The PDK used here is ASAP7 with modified .lib files: the timing, capacitance and power values were changed, while the .lef, .gds and wire RC files are unchanged. All results below are for the modified .lib, and differ from what the original PDK gives.

**config.mk**
```make
export PLATFORM = asap7
export DESIGN_NAME = run_led_sequencer
export DESIGN_NICKNAME = d
export VERILOG_FILES = /design/src/rtl/run_led_sequencer.sv
export SDC_FILE = /design/constraint.sdc
export NUM_CORES = 1
export LEC_CHECK = 0
export ABC_AREA = 1
export BC_NLDM_LIB_FILES = /design/modified/asap7sc7p5t_AO_RVT_FF_nldm_211120.lib /design/modified/asap7sc7p5t_INVBUF_RVT_FF_nldm_220122.lib /design/modified/asap7sc7p5t_OA_RVT_FF_nldm_211120.lib /design/modified/asap7sc7p5t_SIMPLE_RVT_FF_nldm_211120.lib /design/modified/asap7sc7p5t_SEQ_RVT_FF_nldm_220123.lib
export BUFFER_PORTS_ARGS = -buffer_cell BUFx4_ASAP7_75t_R
export CAP_MARGIN = 40
export CELL_PAD_IN_SITES_DETAIL_PLACEMENT = 1
export CELL_PAD_IN_SITES_GLOBAL_PLACEMENT = 1
export CORE_MARGIN = 1.5
export CORE_UTILIZATION = 48
export CORNER = BC
export DETAILED_ROUTE_END_ITERATION = 8
export PLACE_DENSITY = 0.87
export REMOVE_ABC_BUFFERS = 1
export SETUP_SLACK_MARGIN = 40.0
export SLEW_MARGIN = 15
export SYNTH_ARGS = -nofsm -noshare
export SYNTH_HDL_FRONTEND = slang
export SYNTH_SLANG_ARGS = --single-unit
```
**constraint.sdc**
```tcl
# times in ps, capacitances in fF
create_clock -name CLK -period 270 [get_ports CLK]
set_input_delay 27 -clock CLK [delete_from_list [all_inputs] [get_ports CLK]]
set_output_delay 27 -clock CLK [all_outputs]
set_load 2 [all_outputs]
```
**src/rtl/run_led_sequencer.sv**
```systemverilog
// Running-LED sequencer: one shared step counter drives a one-hot LED vector.
// Optional RUN_LED_BOUNCE_EN turns wrap-around stepping into ping-pong stepping.
module run_led_sequencer #(
    parameter logic [22:0] STEP_CYCLES = 23'd5_000_000,
    parameter int          LED_NUM     = 4,
    parameter int          POS_W       = 2
) (
    input  logic               CLK,
    input  logic               RST,
    input  logic               En_Sig,
    input  logic               Dir_Sig,
    output logic               Step_Tick,
    output logic [POS_W-1:0]   Pos_Out,
    output logic [LED_NUM-1:0] LED_Out
);

    localparam logic [22:0]        COUNT_LAST = STEP_CYCLES - 23'd1;
    localparam logic [POS_W-1:0]   POS_LAST   = POS_W'(LED_NUM - 1);
    localparam logic [POS_W-1:0]   POS_ZERO   = '0;
    localparam logic [POS_W-1:0]   POS_ONE    = POS_W'(1);
    localparam logic [LED_NUM-1:0] LED_ONE    = {{(LED_NUM-1){1'b0}}, 1'b1};

    logic [22:0]      count_q;
    logic [22:0]      count_nxt;
    logic [POS_W-1:0] pos_nxt;
    logic             step_edge;
    logic             going_down;

    assign step_edge = En_Sig && (count_q == COUNT_LAST);

`ifdef RUN_LED_BOUNCE_EN
    typedef enum logic {DIR_UP = 1'b0, DIR_DOWN = 1'b1} dir_t;

    dir_t dir_q;
    dir_t dir_nxt;
    logic unused_dir_sig;

    // Ping-pong mode steers from its own direction register; Dir_Sig is ignored.
    assign unused_dir_sig = Dir_Sig;
    assign going_down     = (dir_q == DIR_DOWN);

    // NOTE: every variable written in always_comb gets a default first, so no
    // path through the block can leave it unassigned and infer a latch.
    always_comb begin
        pos_nxt = Pos_Out;
        dir_nxt = dir_q;
        if (!going_down) begin
            if (Pos_Out == POS_LAST) begin
                pos_nxt = Pos_Out - POS_ONE;
                dir_nxt = DIR_DOWN;
            end else begin
                pos_nxt = Pos_Out + POS_ONE;
            end
        end else begin
            if (Pos_Out == POS_ZERO) begin
                pos_nxt = POS_ONE;
                dir_nxt = DIR_UP;
            end else begin
                pos_nxt = Pos_Out - POS_ONE;
            end
        end
    end

    always_ff @(posedge CLK) begin
        if (RST) begin
            dir_q <= DIR_UP;
        end else if (step_edge) begin
            dir_q <= dir_nxt;
        end
    end
`else
    assign going_down = Dir_Sig;

    // NOTE: every variable written in always_comb gets a default first, so no
    // path through the block can leave it unassigned and infer a latch.
    always_comb begin
        pos_nxt = Pos_Out;
        if (!going_down) begin
            // Explicit wrap compare: LED_NUM need not be a power of two.
            pos_nxt = (Pos_Out == POS_LAST) ? POS_ZERO : Pos_Out + POS_ONE;
        end else begin
            pos_nxt = (Pos_Out == POS_ZERO) ? POS_LAST : Pos_Out - POS_ONE;
        end
    end
`endif

    always_comb begin
        count_nxt = count_q;
        if (step_edge) begin
            count_nxt = '0;
        end else if (En_Sig) begin
            count_nxt = count_q + 23'd1;
        end
    end

    // NOTE: sequential state uses non-blocking assignments so every register
    // samples pre-edge values regardless of statement order.
    always_ff @(posedge CLK) begin
        if (RST) begin
            count_q   <= '0;
            Step_Tick <= 1'b0;
            Pos_Out   <= POS_ZERO;
            LED_Out   <= LED_ONE;
        end else begin
            count_q   <= count_nxt;
            Step_Tick <= step_edge;
            if (step_edge) begin
                Pos_Out <= pos_nxt;
                LED_Out <= LED_ONE << pos_nxt;
            end
        end
    end

endmodule
```
**asap7_excerpts/config.mk**
```make
# Excerpt of asap7/config.mk
# The design's config.mk overrides what is set with ?=.
export DONT_USE_CELLS          = *x1p*_ASAP7* *xp*_ASAP7*
export DONT_USE_CELLS          += SDF* ICG*
export IO_PLACER_H             ?= M4
export IO_PLACER_V             ?= M5
export MIN_ROUTING_LAYER       ?= M2
export MIN_CLK_ROUTING_LAYER   ?= M4
export MAX_ROUTING_LAYER       ?= M7
```
**asap7_excerpts/tech.lef**
```lef
# Excerpt of asap7/lef/asap7_tech_1x_201209.lef
LAYER M2
  TYPE ROUTING ;
  DIRECTION HORIZONTAL ;
  WIDTH 0.018 ;
  PITCH 0.045 0.036 ;
END M2
LAYER M3
  TYPE ROUTING ;
  DIRECTION VERTICAL ;
  PITCH 0.036 ;
  WIDTH 0.018 ;
END M3
LAYER M4
  TYPE ROUTING ;
  DIRECTION HORIZONTAL ;
  PITCH 0.048 ;
  WIDTH 0.024 ;
END M4
LAYER M5
  TYPE ROUTING ;
  DIRECTION VERTICAL ;
  PITCH 0.048 ;
  WIDTH 0.024 ;
END M5
LAYER M6
  TYPE ROUTING ;
  DIRECTION HORIZONTAL ;
  PITCH 0.064 ;
  WIDTH 0.032 ;
END M6
LAYER M7
  TYPE ROUTING ;
  DIRECTION VERTICAL ;
  PITCH 0.064 ;
  WIDTH 0.032 ;
  TYPE ROUTING ;
  DIRECTION VERTICAL ;
END M7
# Excerpt of asap7/lef/asap7sc7p5t_28_R_1x_220121a.lef
SITE asap7sc7p5t
  CLASS CORE ;
  SIZE 0.054 BY 0.270 ;
END asap7sc7p5t
```
**asap7_excerpts/setRC.tcl**
```tcl
# Excerpt of asap7/setRC.tcl
# Resistance in kohm and capacitance in fF, per um of wire. Final timing uses extracted values instead.
set_layer_rc -layer M2 -resistance 4.62311E-02 -capacitance 1.84542E-01
set_layer_rc -layer M3 -resistance 3.63251E-02 -capacitance 1.53955E-01
set_layer_rc -layer M4 -resistance 2.03083E-02 -capacitance 1.89434E-01
set_layer_rc -layer M5 -resistance 1.93005E-02 -capacitance 1.71593E-01
set_layer_rc -layer M6 -resistance 1.18619E-02 -capacitance 1.76146E-01
set_layer_rc -layer M7 -resistance 1.25311E-02 -capacitance 1.47030E-01
set_wire_rc -signal -resistance 3.23151E-02 -capacitance 1.73323E-01
set_wire_rc -clock -resistance 5.13971E-02 -capacitance 1.44549E-01
```
**asap7_excerpts/modified/cells.lib**
```liberty
/* modified .lib (not the original values) */
/* An excerpt, not the whole library; the values are the modified ones that the flow read. Cells:
   for some kinds of gate, the type with the most total area after synthesis (run 1). It also covers
   part of the worst setup path after layout (run 1). Some of that path's arcs have their delay
   table, with only the index points near the path's slews and loads. Where several tables fit an
   arc's edges, the slowest sets its delay; tables that set no delay on this path are left out.
   Further tables are examples, with their first few index points only. Units and nominal
   conditions, the same in each file, are given once. Everything else is left out. */
/* /design/modified/asap7sc7p5t_AO_RVT_FF_nldm_211120.lib (modified) */
library (asap7sc7p5t_AO_RVT_FF_nldm_211120) {
  delay_model : table_lookup;
  capacitive_load_unit (1,ff);
  leakage_power_unit : "1pW";
  time_unit : "1ps";
  voltage_unit : "1V";
  input_threshold_pct_fall : 50;
  input_threshold_pct_rise : 50;
  nom_voltage : 0.77;
  output_threshold_pct_fall : 50;
  output_threshold_pct_rise : 50;
  slew_lower_threshold_pct_fall : 10;
  slew_lower_threshold_pct_rise : 10;
  slew_upper_threshold_pct_fall : 90;
  slew_upper_threshold_pct_rise : 90;
  lu_table_template (delay_template_7x7_x1) {
    variable_1 : input_net_transition;
    variable_2 : total_output_net_capacitance;
  }
  power_lut_template (power_template_7x7_x1) {
    variable_1 : input_transition_time;
    variable_2 : total_output_net_capacitance;
  }
  cell (AOI21x1_ASAP7_75t_R) {
    area : 0.11664;
    leakage_power () {
      value : 57.3627;
    }
    pin (Y) {
      direction : output;
      function : "(!A1 * !B) + (!A2 * !B)";
      max_capacitance : 23.04;
      timing () {
        related_pin : "B";
        timing_sense : negative_unate;
        timing_type : combinational;
        when : "(A1 * !A2)";
        cell_rise (delay_template_7x7_x1) {
          index_1 ("5, 10, 20, 40");
          index_2 ("0.72, 1.44");
          values ( \
            "7.64999, 9.56499", \
            "9.13504, 11.0722", \
            "11.5587, 13.9932", \
            "14.7991, 17.9991" \
          );
        }
      }
      internal_power () {
        related_pin : "B";
        when : "(!A1 * !A2)";
        rise_power (power_template_7x7_x1) {
          index_1 ("5, 10, 20");
          index_2 ("0.36, 0.72, 1.44");
          values ( \
            "0.266336, 0.270257, 0.274333", \
            "0.261854, 0.264029, 0.267867", \
            "0.265335, 0.266113, 0.267509" \
          );
        }
      }
    }
    pin (A1) {
      direction : input;
      capacitance : 1.12821;
      rise_capacitance : 1.11318;
      fall_capacitance : 1.12821;
    }
    pin (A2) {
      direction : input;
      capacitance : 0.991691;
      rise_capacitance : 0.990844;
      fall_capacitance : 0.991691;
    }
    pin (B) {
      direction : input;
      capacitance : 1.12987;
      rise_capacitance : 1.12987;
      fall_capacitance : 1.12761;
    }
  }
}
/* /design/modified/asap7sc7p5t_INVBUF_RVT_FF_nldm_220122.lib (modified) */
library (asap7sc7p5t_INVBUF_RVT_FF_nldm_211120) {
  lu_table_template (delay_template_7x7_x1) {
    variable_1 : input_net_transition;
    variable_2 : total_output_net_capacitance;
  }
  cell (BUFx3_ASAP7_75t_R) {
    area : 0.08748;
    leakage_power () {
      value : 116.114;
    }
    pin (Y) {
      direction : output;
      function : "A";
      max_capacitance : 92.16;
      timing () {
        related_pin : "A";
        timing_sense : positive_unate;
        timing_type : combinational;
        cell_fall (delay_template_7x7_x1) {
          index_1 ("20, 40");
          index_2 ("1.44, 2.88, 5.76");
          values ( \
            "20.2482, 22.1776, 25.4352", \
            "25.7483, 27.8322, 31.2343" \
          );
        }
      }
    }
    pin (A) {
      direction : input;
      capacitance : 0.631097;
      rise_capacitance : 0.630963;
      fall_capacitance : 0.631097;
    }
  }
  cell (INVx1_ASAP7_75t_R) {
    area : 0.04374;
    leakage_power () {
      value : 46.6412;
    }
    pin (Y) {
      direction : output;
      function : "!A";
      max_capacitance : 46.08;
      timing () {
        related_pin : "A";
        timing_sense : negative_unate;
        timing_type : combinational;
        cell_rise (delay_template_7x7_x1) {
          index_1 ("5, 10");
          index_2 ("0.72, 1.44, 2.88");
          values ( \
            "6.79544, 9.37931, 14.439", \
            "8.72925, 11.5796, 16.6164" \
          );
        }
      }
    }
    pin (A) {
      direction : input;
      capacitance : 0.670042;
      rise_capacitance : 0.670004;
      fall_capacitance : 0.670042;
    }
  }
}
/* /design/modified/asap7sc7p5t_OA_RVT_FF_nldm_211120.lib (modified) */
library (asap7sc7p5t_OA_RVT_FF_nldm_211120) {
  lu_table_template (delay_template_7x7_x1) {
    variable_1 : input_net_transition;
    variable_2 : total_output_net_capacitance;
  }
  cell (OAI21x1_ASAP7_75t_R) {
    area : 0.11664;
    leakage_power () {
      value : 87.9116;
    }
    pin (Y) {
      direction : output;
      function : "(!A1 * !A2) + (!B)";
      max_capacitance : 46.08;
      timing () {
        related_pin : "A2";
        timing_sense : negative_unate;
        timing_type : combinational;
        cell_fall (delay_template_7x7_x1) {
          index_1 ("20, 40, 80");
          index_2 ("0.72, 1.44, 2.88");
          values ( \
            "8.11459, 9.84957, 12.9651", \
            "9.86335, 12.0066, 15.6933", \
            "11.9118, 14.6645, 19.3583" \
          );
        }
      }
    }
    pin (A1) {
      direction : input;
      capacitance : 1.0905;
      rise_capacitance : 1.0905;
      fall_capacitance : 1.07793;
    }
    pin (A2) {
      direction : input;
      capacitance : 0.94945;
      rise_capacitance : 0.948297;
      fall_capacitance : 0.94945;
    }
    pin (B) {
      direction : input;
      capacitance : 1.21342;
      rise_capacitance : 1.21288;
      fall_capacitance : 1.21342;
    }
  }
}
/* /design/modified/asap7sc7p5t_SIMPLE_RVT_FF_nldm_211120.lib (modified) */
library (asap7sc7p5t_SIMPLE_RVT_FF_nldm_250407) {
  lu_table_template (delay_template_7x7) {
    variable_1 : input_net_transition;
    variable_2 : total_output_net_capacitance;
  }
  power_lut_template (power_template_7x7) {
    variable_1 : input_transition_time;
    variable_2 : total_output_net_capacitance;
  }
  cell (AND3x1_ASAP7_75t_R) {
    area : 0.08748;
    cell_leakage_power : 59.9685;
    leakage_power () {
      value : 59.9685;
    }
    pin (Y) {
      direction : output;
      function : "(A * B * C)";
      max_capacitance : 46.08;
      internal_power () {
        related_pin : "C";
        rise_power (power_template_7x7) {
          index_1 ("5, 10");
          index_2 ("0.72, 1.44");
          values ( \
            "0.2897, 0.297567", \
            "0.281158, 0.28894" \
          );
        }
      }
    }
    pin (A) {
      direction : input;
      capacitance : 0.783986;
      rise_capacitance : 0.782906;
      fall_capacitance : 0.783986;
    }
    pin (B) {
      direction : input;
      capacitance : 0.734936;
      rise_capacitance : 0.734936;
      fall_capacitance : 0.721531;
    }
    pin (C) {
      direction : input;
      capacitance : 0.7745;
      rise_capacitance : 0.7745;
      fall_capacitance : 0.760174;
    }
  }
  cell (AND3x4_ASAP7_75t_R) {
    area : 0.20412;
    pin (Y) {
      direction : output;
      function : "(A * B * C)";
      max_capacitance : 184.32;
      timing () {
        related_pin : "C";
        timing_sense : positive_unate;
        timing_type : combinational;
        cell_fall (delay_template_7x7) {
          index_1 ("5, 10, 20");
          index_2 ("5.76, 11.52");
          values ( \
            "23.536, 27.8646", \
            "25.2718, 29.6118", \
            "28.8511, 33.1811" \
          );
        }
      }
    }
    pin (A) {
      direction : input;
      capacitance : 1.30231;
      rise_capacitance : 1.29988;
      fall_capacitance : 1.30231;
    }
    pin (B) {
      direction : input;
      capacitance : 1.24885;
      rise_capacitance : 1.24885;
      fall_capacitance : 1.21012;
    }
    pin (C) {
      direction : input;
      capacitance : 1.29143;
      rise_capacitance : 1.29143;
      fall_capacitance : 1.25136;
    }
  }
  cell (NAND2x1_ASAP7_75t_R) {
    area : 0.08748;
    cell_leakage_power : 88.3576;
    leakage_power () {
      value : 88.3576;
    }
    pin (Y) {
      direction : output;
      function : "(!A) + (!B)";
      max_capacitance : 46.08;
    }
    pin (A) {
      direction : input;
      capacitance : 1.18688;
      rise_capacitance : 1.18688;
      fall_capacitance : 1.14984;
    }
    pin (B) {
      direction : input;
      capacitance : 1.1886;
      rise_capacitance : 1.18683;
      fall_capacitance : 1.1886;
    }
  }
  cell (NAND2x2_ASAP7_75t_R) {
    area : 0.1458;
    pin (Y) {
      direction : output;
      function : "(!A) + (!B)";
      max_capacitance : 92.16;
      timing () {
        related_pin : "A";
        timing_sense : negative_unate;
        timing_type : combinational;
        cell_rise (delay_template_7x7) {
          index_1 ("10, 20");
          index_2 ("1.44, 2.88");
          values ( \
            "16.5471, 20.1399", \
            "21.6386, 25.9392" \
          );
        }
      }
    }
    pin (A) {
      direction : input;
      capacitance : 2.309;
      rise_capacitance : 2.309;
      fall_capacitance : 2.23981;
    }
    pin (B) {
      direction : input;
      capacitance : 2.44394;
      rise_capacitance : 2.43975;
      fall_capacitance : 2.44394;
    }
  }
  cell (NOR2x1_ASAP7_75t_R) {
    area : 0.08748;
    cell_leakage_power : 36.2396;
    leakage_power () {
      value : 36.2396;
    }
    pin (Y) {
      direction : output;
      function : "(!A * !B)";
      max_capacitance : 46.08;
      timing () {
        related_pin : "B";
        timing_sense : negative_unate;
        timing_type : combinational;
        cell_fall (delay_template_7x7) {
          index_1 ("40, 80, 160");
          index_2 ("1.44, 2.88");
          values ( \
            "22.356, 30.8114", \
            "28.707, 39.8222", \
            "37.1895, 51.7118" \
          );
        }
      }
    }
    pin (A) {
      direction : input;
      capacitance : 1.3618;
      rise_capacitance : 1.31594;
      fall_capacitance : 1.3618;
    }
    pin (B) {
      direction : input;
      capacitance : 1.38024;
      rise_capacitance : 1.38024;
      fall_capacitance : 1.37779;
    }
  }
  cell (OR2x2_ASAP7_75t_R) {
    area : 0.08748;
    cell_leakage_power : 96.1191;
    leakage_power () {
      value : 96.1191;
    }
    pin (Y) {
      direction : output;
      function : "(A) + (B)";
      max_capacitance : 92.16;
      timing () {
        related_pin : "A";
        timing_sense : positive_unate;
        timing_type : combinational;
        cell_rise (delay_template_7x7) {
          index_1 ("5, 10, 20");
          index_2 ("1.44, 2.88, 5.76");
          values ( \
            "21.8541, 25.4577, 31.8104", \
            "24.2419, 27.8362, 34.2007", \
            "28.7424, 32.3366, 38.6842" \
          );
        }
      }
    }
    pin (A) {
      direction : input;
      capacitance : 0.516707;
      rise_capacitance : 0.50536;
      fall_capacitance : 0.516707;
    }
    pin (B) {
      direction : input;
      capacitance : 0.514838;
      rise_capacitance : 0.514838;
      fall_capacitance : 0.514324;
    }
  }
  cell (XNOR2x2_ASAP7_75t_R) {
    area : 0.16038;
    cell_leakage_power : 109.599;
    leakage_power () {
      value : 109.599;
    }
    pin (Y) {
      direction : output;
      function : "(A * B) + (!A * !B)";
      max_capacitance : 92.16;
      timing () {
        related_pin : "A";
        timing_sense : non_unate;
        timing_type : combinational;
        cell_rise (delay_template_7x7) {
          index_1 ("5, 10, 20");
          index_2 ("1.44, 2.88, 5.76");
          values ( \
            "24.4677, 27.1432, 31.9467", \
            "25.831, 28.5129, 33.3116", \
            "28.2172, 30.8957, 35.7068" \
          );
        }
      }
    }
    pin (A) {
      direction : input;
      capacitance : 1.26622;
      rise_capacitance : 1.25872;
      fall_capacitance : 1.26622;
    }
    pin (B) {
      direction : input;
      capacitance : 1.18678;
      rise_capacitance : 1.18678;
      fall_capacitance : 1.07431;
    }
  }
}
/* /design/modified/asap7sc7p5t_SEQ_RVT_FF_nldm_220123.lib (modified) */
library (asap7sc7p5t_SEQ_RVT_FF_nldm_220123) {
  lu_table_template (delay_template_7x7) {
    variable_1 : input_net_transition;
    variable_2 : total_output_net_capacitance;
  }
  power_lut_template (passive_power_template_7x1) {
    variable_1 : input_transition_time;
  }
  cell (DFFHQNx1_ASAP7_75t_R) {
    area : 0.2916;
    leakage_power () {
      value : 159.74;
    }
    pin (QN) {
      direction : output;
      function : "IQN";
      max_capacitance : 46.08;
      timing () {
        related_pin : "CLK";
        timing_sense : non_unate;
        timing_type : rising_edge;
        cell_rise (delay_template_7x7) {
          index_1 ("10, 20, 40");
          index_2 ("1.44, 2.88");
          values ( \
            "65.6528, 74.9227", \
            "70.0825, 79.3402", \
            "76.3927, 85.6472" \
          );
        }
      }
    }
    pin (CLK) {
      direction : input;
      capacitance : 0.589871;
      rise_capacitance : 0.584717;
      fall_capacitance : 0.589871;
      internal_power () {
        when : "(!D * !QN)";
        fall_power (passive_power_template_7x1) {
          index_1 ("5, 10");
          values ( \
            "0.729938, 0.724046" \
          );
        }
      }
    }
    pin (D) {
      direction : input;
      capacitance : 0.702125;
      rise_capacitance : 0.702125;
      fall_capacitance : 0.699759;
    }
    ff (IQN,IQNN) {
      clocked_on : "CLK";
      next_state : "!D";
    }
  }
}
```
Results with the modified .lib:
# After elaboration in Yosys (flattened, before gate mapping)
# Index checks and enable logic that the tools add are counted.
[word_totals] register_bits=30 latchBits=0 mem_bits_rw=0 rom_bits=0 inputBits=4 out_inout_bits=7 elab_cells=16 n_memories=0
[classes] addsub=3 multipliers=0 div=0 n_lt_le_gt_ge=0 eq_ne=2 shifts=1 muxes=3 n_bitwise=0 n_reduce_logical=3
[ops] operator="adder 23 x 1 -> 23 bit, second input constant" count=1
[ops] operator="== test 23 bit, second input constant" count=1
[ops] operator="two-way mux 2 bit" count=3
[ops] operator="<< shifter 1 x 2 -> 4 bit, first input constant" count=1
[ops] operator="adder 2 x 1 -> 2 bit, second input constant" count=1
[ops] operator="== test 2 bit, second input constant" count=1
[ops] operator="zero test 2 bit" count=1
[ops] operator="OR reduction 2 bit" count=1
[ops] operator="subtractor 2 x 1 -> 2 bit, second input constant" count=1
[ops] operator="logical AND 1 bit" count=1

# Logic depth before layout (Yosys ltp)
# Gate-level depths: netlist (run 1).
[depth] depth_word=4 ltp_mapped=9 ltp_nobuf=7

# Least setup slack after synthesis (run 1)
# No wires, ideal clock.
[synth_path] path_type="reg-to-reg" startpoint="register count_q[0]" endpoint="register count_q[6]" setup_time_ps=25.8 t_arrival_ps=226.3 t_required_ps=244.2 setup_slack_ps=17.9 stages_incl_launch_ff=8 n_path_buf=2 synth_period_minus_slack_ps=252.1 path_cell_list="DFFHQNx1 > NOR2x2 > AND3x2 > AND2x4 > AOI21x1 > BUFx6f > BUFx12f > AND3x4"
[synth_via] elab_chain_len=3 word_cells_on_any_way=4 cone_classes="add/sub (1); eq/ne (1); reduce/logical (2)"
[synth_lines] item="start, declared" line="23" source="logic [22:0] count_q;"
[synth_lines] item="start signal, assigned" line="105" source="count_q <= count_nxt;"
[synth_lines] item="branches (longest 3 deep; another with adder 23 x 1 -> 23 bit)"
# Parallel ways; which one is timed is not known.
# A chain may end at the register's enable or synchronous reset.

# Worst setup path in the final report (run 1)
[layout_path] startpoint="register count_q[8]" endpoint="register count_q[16]"
# The elaborated chain is that of the path after synthesis.

# Cells and area after synthesis (run 1), for the excerpt's cell types
[synth_cells_by_type] cell="DFFHQNx1" count=30 area_um2=8.748
[synth_cells_by_type] cell="AND3x1" count=30 area_um2=2.624
[synth_cells_by_type] cell="AOI21x1" count=22 area_um2=2.566
[synth_cells_by_type] cell="OAI21x1" count=18 area_um2=2.100
[synth_cells_by_type] cell="INVx1" count=38 area_um2=1.662
[synth_cells_by_type] cell="AND3x4" count=7 area_um2=1.429
[synth_cells_by_type] cell="NOR2x1" count=15 area_um2=1.312
[synth_cells_by_type] cell="NAND2x1" count=10 area_um2=0.875
[synth_cells_by_type] cell="BUFx3" count=4 area_um2=0.350
[synth_cells_by_type] cell="XNOR2x2" count=1 area_um2=0.160
[synth_cells_by_type] cell="OR2x2" count=1 area_um2=0.087
[synth_cells_by_type] cell="types not in the excerpt (15)" count=66 area_um2=6.357
[synth_cells_by_type] cell="all cells" count=242 area_um2=28.271

# Slew, load and delay along the final worst setup path (run 1)
# Extracted parasitics: loads include the wires, and delays are computed at the effective capacitance, not at the whole load.
[layout_path_start] path_type="reg-to-reg" launch_clk_at_ps=47.4
[layout_arcs] cell="DFFHQNx1" arc="CLK->QN" edge_in_out="rise->rise" wire_delay_in_ps=0.0 input_slew_ps=31.3 load_cap_fF=2.88 arc_delay_ps=82.7
[layout_arcs] cell="NOR2x1" arc="B->Y" edge_in_out="rise->fall" wire_delay_in_ps=0.5 input_slew_ps=44.5 load_cap_fF=2.26 arc_delay_ps=27.9
[layout_arcs] cell="BUFx3" arc="A->Y" edge_in_out="fall->fall" wire_delay_in_ps=0.2 input_slew_ps=34.0 load_cap_fF=2.74 arc_delay_ps=25.7
[layout_arcs] cell="AND2x4" arc="A->Y" edge_in_out="fall->fall" wire_delay_in_ps=0.6 input_slew_ps=11.1 load_cap_fF=5.79 arc_delay_ps=19.1
[layout_arcs] cell="AND3x4" arc="C->Y" edge_in_out="fall->fall" wire_delay_in_ps=0.6 input_slew_ps=11.6 load_cap_fF=7.85 arc_delay_ps=26.4
[layout_arcs] cell="NAND2x2" arc="A->Y" edge_in_out="fall->rise" wire_delay_in_ps=2.0 input_slew_ps=18.1 load_cap_fF=1.77 arc_delay_ps=21.6
[layout_arcs] cell="OAI21x1" arc="A2->Y" edge_in_out="rise->fall" wire_delay_in_ps=0.1 input_slew_ps=22.7 load_cap_fF=1.20 arc_delay_ps=9.5
[layout_arcs] cell="AOI21x1" arc="B->Y" edge_in_out="fall->rise" wire_delay_in_ps=0.1 input_slew_ps=12.5 load_cap_fF=0.94 arc_delay_ps=10.3
[layout_capture] t_arrival_ps=274.9 t_required_ps=303.7 setup_slack_ps=28.8

Results with the modified .lib:
==> results of run 1 <==
==> per-stage QoR <==
stage,hold WS [ps],worst slack [ps]
after floorplan,15.7,-41.0
after global placement,38.1,18.7
after detailed placement,38.0,14.3
after CTS,2.35,32.5
after global routing,1.65,23.3
final,3.20,28.8
==> logic make-up after synthesis <==
kind of cell | after synthesis | share of synthesized area (%)
and+or+nand+nor | 100 | 35.4
xor gates and xnor gates | 1 | 0.567
DFF | 30 | 30.9
AOI/OAI and AO/OA | 54 | 21.4
buffers and inverters | 57 | 11.8
==> synth_stat cells, drive strengths merged <==
cell	number
AND2	21
AND3	39
AND4	11
AO21	12
AOI21	22
AOI211	1
AOI22	1
BUF	11
DFFHQN	30
INV	46
NAND2	10
NAND3	1
NOR2	17
OAI21	18
OR2	1
XNOR2	1
==> tightest hold or removal path: stages <==
cell	delay, ps
BUFx4	29
OAI21x1	9
AOI21x1	7
==> layer usage <==
metal  track usage [%]  vias to the layer above  share of wire, %
M7                   0                        -                 0
M6                   0                        0                 0
M1                   -                      866                 -
M3                16.3                       85                57
M5                2.19                        0               2.4
M4                1.72                       16               5.6
M2                13.0                     1236                34
==> final timing paths <==
kind,endpoint,slack (ps),cells after the start
max,count_q[16]$_SDFFE_PP0P_,29,7
min,count_q[22]$_SDFFE_PP0P_,3,3
max reg2reg,count_q[16]$_SDFFE_PP0P_,29,7
min reg2reg,LED_Out[0]$_SDFFE_PP1P_,59,1
==> area by class of cell <==
class,count,area (um^2),area share (%)
Timing Repair Buffer,44,4.32,12.5
Clock inverter,1,0.0729,0.212
Inverter,46,2.17,6.31
Tap cell,54,1.57,4.57
Clock buffer,7,0.598,1.74
Sequential cell,30,8.85,25.7
Multi-Input combinational cell,155,16.9,48.9
==> power groups by stage <==
stage	sequential [mW]	clock [mW]	combinational (mW)
global route	0.169	0.119	0.0224
CTS	0.169	0.113	0.0205
finish	0.169	0.115	0.0215
detailed placement	0.176	0	0.0181
global placement	0.176	0	0.0178
floorplan	0.175	0	0.0109
==> placed cells by master (no fill, tap or decap), drive strengths merged <==
master	instances
BUF	51
INV	47
AND3	39
DFFHQN	30
AOI21	22
AND2	21
OAI21	18
NOR2	17
AO21	12
AND4	11
NAND2	10
AOI211	1
NAND3	1
OR2	1
XNOR2	1
AOI22	1
==> flip-flops by register name, summed over array words and instances (netlist names) <==
name / count
Step_Tick: 1
Pos_Out: 2
LED_Out: 4
count_q: 23
==> what timing repair did <==
action / CTS / global route
setup buffers: 13 / 4
resized for setup: 19 / 10
gates cloned: 0 / 1
pin swaps: 7 / 5
endpoints found under the hold margin: 1 / 0
setup endpoints to repair: 30 / 29
hold buffers: 2 / 0
==> results.md, run 1 <==
- Cells after DPL: 309
- Pin count of the biggest net entering global routing: 17
- Critical Path Source: count_q[8]$_SDFFE_PP0P_
- Fin Setup TNS: 0 ps
- HP Start: En_Sig
- CP arrival: 275 ps
- Post-DP Area: 30.9 um^2
- Synthesized netlist cell count: 242
- Port bufs: 10
- Worst path cell trace: NOR2x1 -> BUFx3 -> AND2x4 -> AND3x4 -> NAND2x2 -> OAI21x1 -> AOI21x1
- Finished Cell Area: 34.4 um^2
- Rel. slew slack: 76.1%
- Largest cells by area after synthesis: DFFHQNx1, AND3x1, AOI21x1, OAI21x1, AND2x2
- Area leader, netlist: DFFHQNx1
- Die H: 10.7 um
- First-pass GRT wire length: 983 um
- CTS tree: built
- M2 Routed Length: 228 um
- Power per cell area: 8870 nW/um^2
- M4 routed WL: 37 um
- Grt ovf: 0
- Hold Path Class: in2reg
- Final period utilization: 89.3%
- Max Slew Vio Count: 0
- WL final: 662 um
- Fraction of layout cells with a size suffix above 1: 37.1%
- # fillers: 436
- Sw Ratio: 27.7%
- Combinational share of power: 7.1%
- Critical Path Source Type: flop
- Fin crit period: 241 ps
- Setup Viol. Count Final: 0
- I/O Pins: 11
- Clk slew on worst S/H paths: 31 ps
- Crit-path max FO: 5
- Synth-to-layout area growth: 21.8%
- Starting Density: 50.9%
- Internal Power: 221 uW
- H-tree levels: 2
- Synth warn: 1
- Clock share of power: 37.7%
- Max rail drop VDD: 2.10 mV
- Switching pwr: 84.5 uW
- Post-synth cell types: 26
- DR vias: 2203
- Top-area cell type share of the netlist area: 30.9%
- Drt initial violations: 14
- # diodes: 0
- Max Freq: 4150 MHz
- RSZ-0062 raised after global routing: yes
- Vias in the first global route: 2050
- CP top delay family: simple AND/OR/NAND/NOR gates
- Post-DR vias/cell: 6.54
- Status: finished clean
- Crit path capture type: flop
- Width of the die: 10.7 um
- Max cap viols: 0
- DRT Pass-1 Iters: 3
- Detailed Place HPWL: 416 um
- Leakage dissipation: 23.3 nW
- Die area: 114 um^2
- Buf/Inv on CP: 1
- CP max stage cell: DFFHQNx1
- Core Rows: 27
- Worst Setup Path Type: reg2reg
- Synthesized area per cell: 0.117 um^2
- Area of the core: 55.5 um^2
- Tot GR Track Use: 6.95%
- R2r startpoint: count_q[8]$_SDFFE_PP0P_
- Cell Count, Final, Fillers Out: 337
- Final Wtd Congestion: 0.514
- Wire length on M3: 380 um
- Routed Antenna Nets: 0
- Final core occ: 62.0%
- Post-synthesis sequential area ratio: 30.9%
- Worst-skew pair later-pin latency: 48 ps
- Final hold violations: 0
- CTS root buf: BUFx2
- FF+latch count, synth: 30
- Seq pwr share: 55.3%
- Worst EP required: 304 ps
- Least-Margin Pin Slew: 76.5 ps
- WL per Instance: 1.96 um
- Clock Skews: 4.58 ps
- Layout Nets: 286
- Syn Std Cell Area: 28.3 um^2
- Power, Total: 305 uW
- DR DRC count: 0
- Crit-path max cell delay: 83 ps
- Deepest clock path buffer count: 2
- CTS buffer count: 5
- CTS sink count: 30
No activity file was read; power rests on OpenSTA's default activity.
==> run 2, diff against run 1 <==
==> constraint.sdc (replaced) <==
# times in ps, capacitances in fF
create_clock -name CLK -period 265 [get_ports CLK]
set_input_delay 26.5 -clock CLK [delete_from_list [all_inputs] [get_ports CLK]]
set_output_delay 26.5 -clock CLK [all_outputs]
set_load 2 [all_outputs]
Results with the modified .lib:
==> run 2 against run 1 <==
Against the previous run: clock power barely moved; register-to-register slack got worse by 15 ps; via count fell by 3.9%; first-iteration DRC count rose to 3.6 times the previous value; combinational power rose by 7%; power rose by 1.9%; hold slack improved by 1.3 ps; critical endpoint is now count_q[13]$_SDFFE_PP0P_; sequential power barely moved; clock skew rose by 0.42 ps; largest cell class unchanged; routed wire length fell by 5.4%; critical path depth did not move; cell area fell by 1.3%.
==> results.md, run 2 (synthesis gave the netlist of run 1 again) <==
- Max reg flops: 23
- Detailed Place HPWL: 412 um
- Leakage dissipation: 22.5 nW
- Clock share of power: 37.4%
- Power, Total: 311 uW
- Grt ovf: 0
- Port bufs: 10
- DRT Pass-1 Iters: 6
- Seq pwr share: 55.2%
- CP arrival: 282 ps
- Fraction of layout cells with a size suffix above 1: 36.3%
- Sw Ratio: 28.8%
- Rel. slew slack: 75.4%
- CP max stage cell: DFFHQNx1
- DR vias: 2118
- Clock Skews: 5.00 ps
- Reg area: 8.82 um^2
- Deepest clock path buffer count: 2
- Final worst setup slack: 14.2 ps
- Worst EP required: 296 ps
- Post-DR vias/cell: 6.32
- RSZ-0062 raised after global routing: yes
- H-tree levels: 2
- Internal Power: 222 uW
- Power per cell area: 9160 nW/um^2
- Fin crit period: 251 ps
- WL per Instance: 1.87 um
- Setup Viol. Count Final: 0
- Crit path capture type: flop
- CTS tree: built
- Critical path's most frequent cell: AOI21x1
- Worst path cell trace: NOR2x1 -> AND3x2 -> AND2x4 -> AOI21x1 -> BUFx6f -> OAI21x1 -> AOI21x1
- I/O Pins: 11
- CTS buffer count: 5
- Final period utilization: 94.6%
- Vias in the first global route: 2136
- Clk slew on worst S/H paths: 33 ps
- Core Rows: 27
- Most common cell after layout, fill and taps aside: INVx1
- Top sig layer: M5
- Wire length on M3: 353 um
- Hold Path Class: in2reg
- Starting Density: 50.9%
- CTS root buf: BUFx2
- Final hold violations: 0
- Biggest regs: count_q: 23 flops, LED_Out: 4 flops, Pos_Out: 2 flops
- CTS sink count: 30
- CP top delay family: flip-flops
- Least-Margin Pin Slew: 78.6 ps
- Post-DP Area: 31.1 um^2
- # fillers: 448
- Width of the die: 10.7 um
- Switching pwr: 89.8 uW
- Layout Nets: 284
- Critical Path Source Type: flop
- Buf/Inv on CP: 1
- Max cap viols: 0
- Status: finished clean
- Synth-to-layout area growth: 20.2%
- Fin Setup TNS: 0 ps
- Most frequent cells in the layout: INVx1, AND3x1, BUFx3
- Worst Setup Path Type: reg2reg
- WL final: 626 um
- Worst-skew pair later-pin latency: 47 ps
- Multi-input combinational cell area: 16.7 um^2
- Pre-CTS setup slack: 6.14 ps
- Final Wtd Congestion: 0.541
- Max rail drop VDD: 1.89 mV
- First-pass GRT wire length: 984 um
- Max Freq: 3990 MHz
- Crit-path max FO: 8
- # diodes: 0
- Drt initial violations: 50
- Die area: 114 um^2
- Max Slew Vio Count: 0
- Pin count of the biggest net entering global routing: 18
- Crit-path max cell delay: 82 ps
- Routed Antenna Nets: 0
- Combinational share of power: 7.4%
- Die H: 10.7 um
- Biggest register: count_q
- DR DRC count: 0
- Area of the core: 55.5 um^2
- Tot GR Track Use: 6.84%
- M2 Routed Length: 231 um
- M4 routed WL: 32 um
- Finished Cell Area: 34.0 um^2
[run 2: changes by cell type in the layout (fill, tap and decap cells not counted), sizes merged]
cell / before / now
BUF: 51 / 48
INV: 47 / 48
[run 2: worst register-to-register path, stage by stage, from the launching register on]
cell,delay [ps]
DFFHQNx1,82
NOR2x1,33
AND3x2,27
AND2x4,19
AOI21x1,22
BUFx6f,29
OAI21x1,12
AOI21x1,11
[run 2: area by class of cell]
| class | instances | area share [%] |
|---|---|---|
| clock buffer | 6 | 1.50 |
| timing repair buffer | 42 | 11.8 |
| clock inverter | 2 | 0.515 |
| sequential | 30 | 26.0 |
| tap | 54 | 4.63 |
| inverter | 46 | 6.39 |
| multi-input combinational | 155 | 49.2 |
[run 2: through the flow]
stage | util (%) | hold WS, ps | std cells
final | 61.2 | 4.53 | 335
after global routing | 61.2 | 2.47 | 335
after CTS | 60.7 | 2.04 | 332
after detailed placement | 56.0 | 37.9 | 310
after global placement | 56.0 | 37.5 | 310
after floorplan | - | 15.2 | 231
[run 2: power by group through the flow]
stage | sequential [mW] | clock (mW) | combinational, mW
2_1_floorplan | 0.179 | 0 | 0.0111
3_3_place_gp | 0.179 | 0 | 0.0190
3_5_place_dp | 0.179 | 0 | 0.0193
4_1_cts | 0.172 | 0.117 | 0.0222
5_1_grt | 0.172 | 0.122 | 0.0237
6_report | 0.172 | 0.116 | 0.0230
[run 2: path summary, 6_finish.rpt]
kind | endpoint | start | depth (start not counted) | slack (ps)
hold / removal | count_q[12]$_SDFFE_PP0P_ | En_Sig | 3 | 5
setup reg to reg | count_q[13]$_SDFFE_PP0P_ | count_q[2]$_SDFFE_PP0P_ | 7 | 14
hold reg to reg | LED_Out[0]$_SDFFE_PP1P_ | LED_Out[0]$_SDFFE_PP1P_ | 1 | 61
setup / recovery | count_q[13]$_SDFFE_PP0P_ | count_q[2]$_SDFFE_PP0P_ | 7 | 14
[run 2: per-layer routing]
metal,track usage (%),up-vias
M1,-,862
M2,13.7,1176
M3,15.7,68
M4,1.83,12
M5,1.41,0
M6,0,0
M7,0,-
[run 2: timing repair]
action                                  in CTS  in global routing
resized for setup                           19                  2
endpoints found under the hold margin        1                  0
pin swaps                                    8                  2
cloned                                       1                  0
endpoints found under the setup margin      31                 31
hold buffers                                 2                  0
setup buffers                               11                  3
==> run 3, diff against run 2 <==
--- a/config.mk
+++ b/config.mk
@@ -12,10 +12,11 @@
 export CELL_PAD_IN_SITES_DETAIL_PLACEMENT = 1
 export CELL_PAD_IN_SITES_GLOBAL_PLACEMENT = 1
 export CORE_MARGIN = 1.5
-export CORE_UTILIZATION = 48
+export CORE_UTILIZATION = 49
 export CORNER = BC
+export CTS_BUF_LIST = BUFx4_ASAP7_75t_R BUFx8_ASAP7_75t_R
 export DETAILED_ROUTE_END_ITERATION = 8
-export PLACE_DENSITY = 0.87
+export PLACE_DENSITY = 0.89
 export REMOVE_ABC_BUFFERS = 1
 export SETUP_SLACK_MARGIN = 40.0
 export SLEW_MARGIN = 15
Results with the modified .lib:
==> run 3 against run 2 <==
Against the previous run: via count increased by 10%; hold slack improved by 3.5 ps; fmax is 2.5% higher; global-route usage rose by 0.62 points; worst setup slack improved by 6.2 ps; sequential share of layout area fell by 1.4 points; register-to-register slack better by 6 ps; critical path type unchanged; largest power group unchanged; highest routed layer unchanged.
==> results.md, run 3 (synthesis gave the netlist of run 1 again) <==
- WL per Instance: 2.22 um
- Max rail drop VDD: 1.76 mV
- M2 Routed Length: 282 um
- Fraction of layout cells with a size suffix above 1: 38.7%
- Cells after DPL: 312
- Leakage dissipation: 25.0 nW
- Routed Antenna Nets: 0
- CTS tree: built
- M4 routed WL: 55 um
- Status: finished clean
- WL final: 778 um
- CTS buffer count: 5
- Wire length on M3: 424 um
- Worst Setup Path Type: reg2reg
- Core Rows: 27
- Crit-path max FO: 8
- Power per cell area: 8950 nW/um^2
- Max Slew Vio Count: 0
- Final Wtd Congestion: 0.529
- Biggest register: count_q
- Clock Skews: 2.98 ps
- CTS root buf: BUFx4
- DR vias: 2330
- Die H: 10.6 um
- Most common cell after layout, fill and taps aside: INVx1
- Worst EP required: 301 ps
- First-pass GRT wire length: 1050 um
- Max Freq: 4090 MHz
- Max cap viols: 0
- Starting Density: 51.3%
- Clk slew on worst S/H paths: 22 ps
- Most frequent cells in the layout: INVx1, BUFx3, AND3x1
- Final period utilization: 92.3%
- Setup Viol. Count Final: 0
- DR DRC count: 0
- Least-Margin Pin Slew: 79.2 ps
- CTS sink count: 30
- Port bufs: 10
- Final core occ: 65.1%
- Post-DR vias/cell: 6.64
- Die area: 112 um^2
- Cell Count, Final, Fillers Out: 351
- Fin Setup TNS: 0 ps
- Pin count of the biggest net entering global routing: 17
- Hold Path Class: in2reg
- Drt initial violations: 29
- Critical Path Source Type: flop
- Rel. slew slack: 75.3%
- Tot GR Track Use: 7.46%
- Power, Total: 321 uW
- Detailed Place HPWL: 405 um
- Crit path capture type: flop
- Worst-skew pair later-pin latency: 52 ps
- Vias in the first global route: 2185
- Biggest regs: count_q: 23 flops, LED_Out: 4 flops, Pos_Out: 2 flops
- I/O Pins: 11
- CP arrival: 281 ps
- Fin crit period: 245 ps
- Max reg flops: 23
- # diodes: 0
- Layout Nets: 300
- Area of the core: 55.1 um^2
- DRT Pass-1 Iters: 3
- Synth-to-layout area growth: 26.8%
- RSZ-0062 raised after global routing: yes
- Final hold violations: 0
- Grt ovf: 0
- Width of the die: 10.6 um
- H-tree levels: 2
- Deepest clock path buffer count: 2
run 3: layer usage:
metal | vias to the layer above | track usage (%) | part of all wire [%]
M5 | 0 | 2.46 | 1.9
M7 | - | 0 | 0
M2 | 1282 | 14.4 | 36
M1 | 894 | - | -
M4 | 19 | 2.13 | 7.1
M6 | 0 | 0 | 0
M3 | 135 | 16.8 | 54
run 3: through the flow:
| stage | hold WS, ps | setup WS [ps] | instance area (um^2) |
|---|---|---|---|
| floorplan | 15.2 | -46.0 | 27.1 |
| global placement | 37.6 | 13.3 | 31.2 |
| detailed placement | 37.7 | 9.39 | 31.2 |
| CTS | 6.75 | 23.3 | 33.8 |
| global route | 7.76 | 14.8 | 35.9 |
| finish | 8.02 | 20.4 | 35.9 |
run 3: where the power goes:
group	total, mW	switching [mW]	internal, mW
clock	0.126	0.0769	0.0487
sequential	0.172	0.00115	0.170
combinational	0.0237	0.0147	0.00897
run 3: timing repair:
| action | CTS | global route |
|---|---|---|
| pin swaps | 9 | 10 |
| cloned | 1 | 1 |
| endpoints found under the setup margin | 31 | 29 |
| gates resized for setup | 17 | 18 |
| hold endpoints to repair | 2 | 0 |
| hold buffers | 3 | 0 |
| setup buffers | 11 | 15 |
run 3: final timing paths:
check	from	end	slack (ps)	cells past startpoint
setup / recovery	count_q[5]$_SDFFE_PP0P_	count_q[17]$_SDFFE_PP0P_	20	8
hold / removal	RST	LED_Out[1]$_SDFFE_PP0P_	8	4
setup reg to reg	count_q[5]$_SDFFE_PP0P_	count_q[17]$_SDFFE_PP0P_	20	8
hold reg to reg	LED_Out[0]$_SDFFE_PP1P_	LED_Out[0]$_SDFFE_PP1P_	59	1
run 3: cell type report:
class                      count  area, um^2
multi-input combinational    155        16.6
tap                           54        1.57
clock buffer                   5       0.510
inverter                      46        2.16
timing repair buffer          58        5.93
clock inverter                 3       0.233
fill                         440        19.3
sequential                    30        8.81
run 3: worst max-delay path, cell delays in order (launching register included):
cell and delay [ps]:
DFFHQNx2 85, NOR2x2 22, BUFx3 22, BUFx3 19, AND2x4 16, AND2x4 19, AND3x1 25, OAI21x1 9
AOI21x1 11
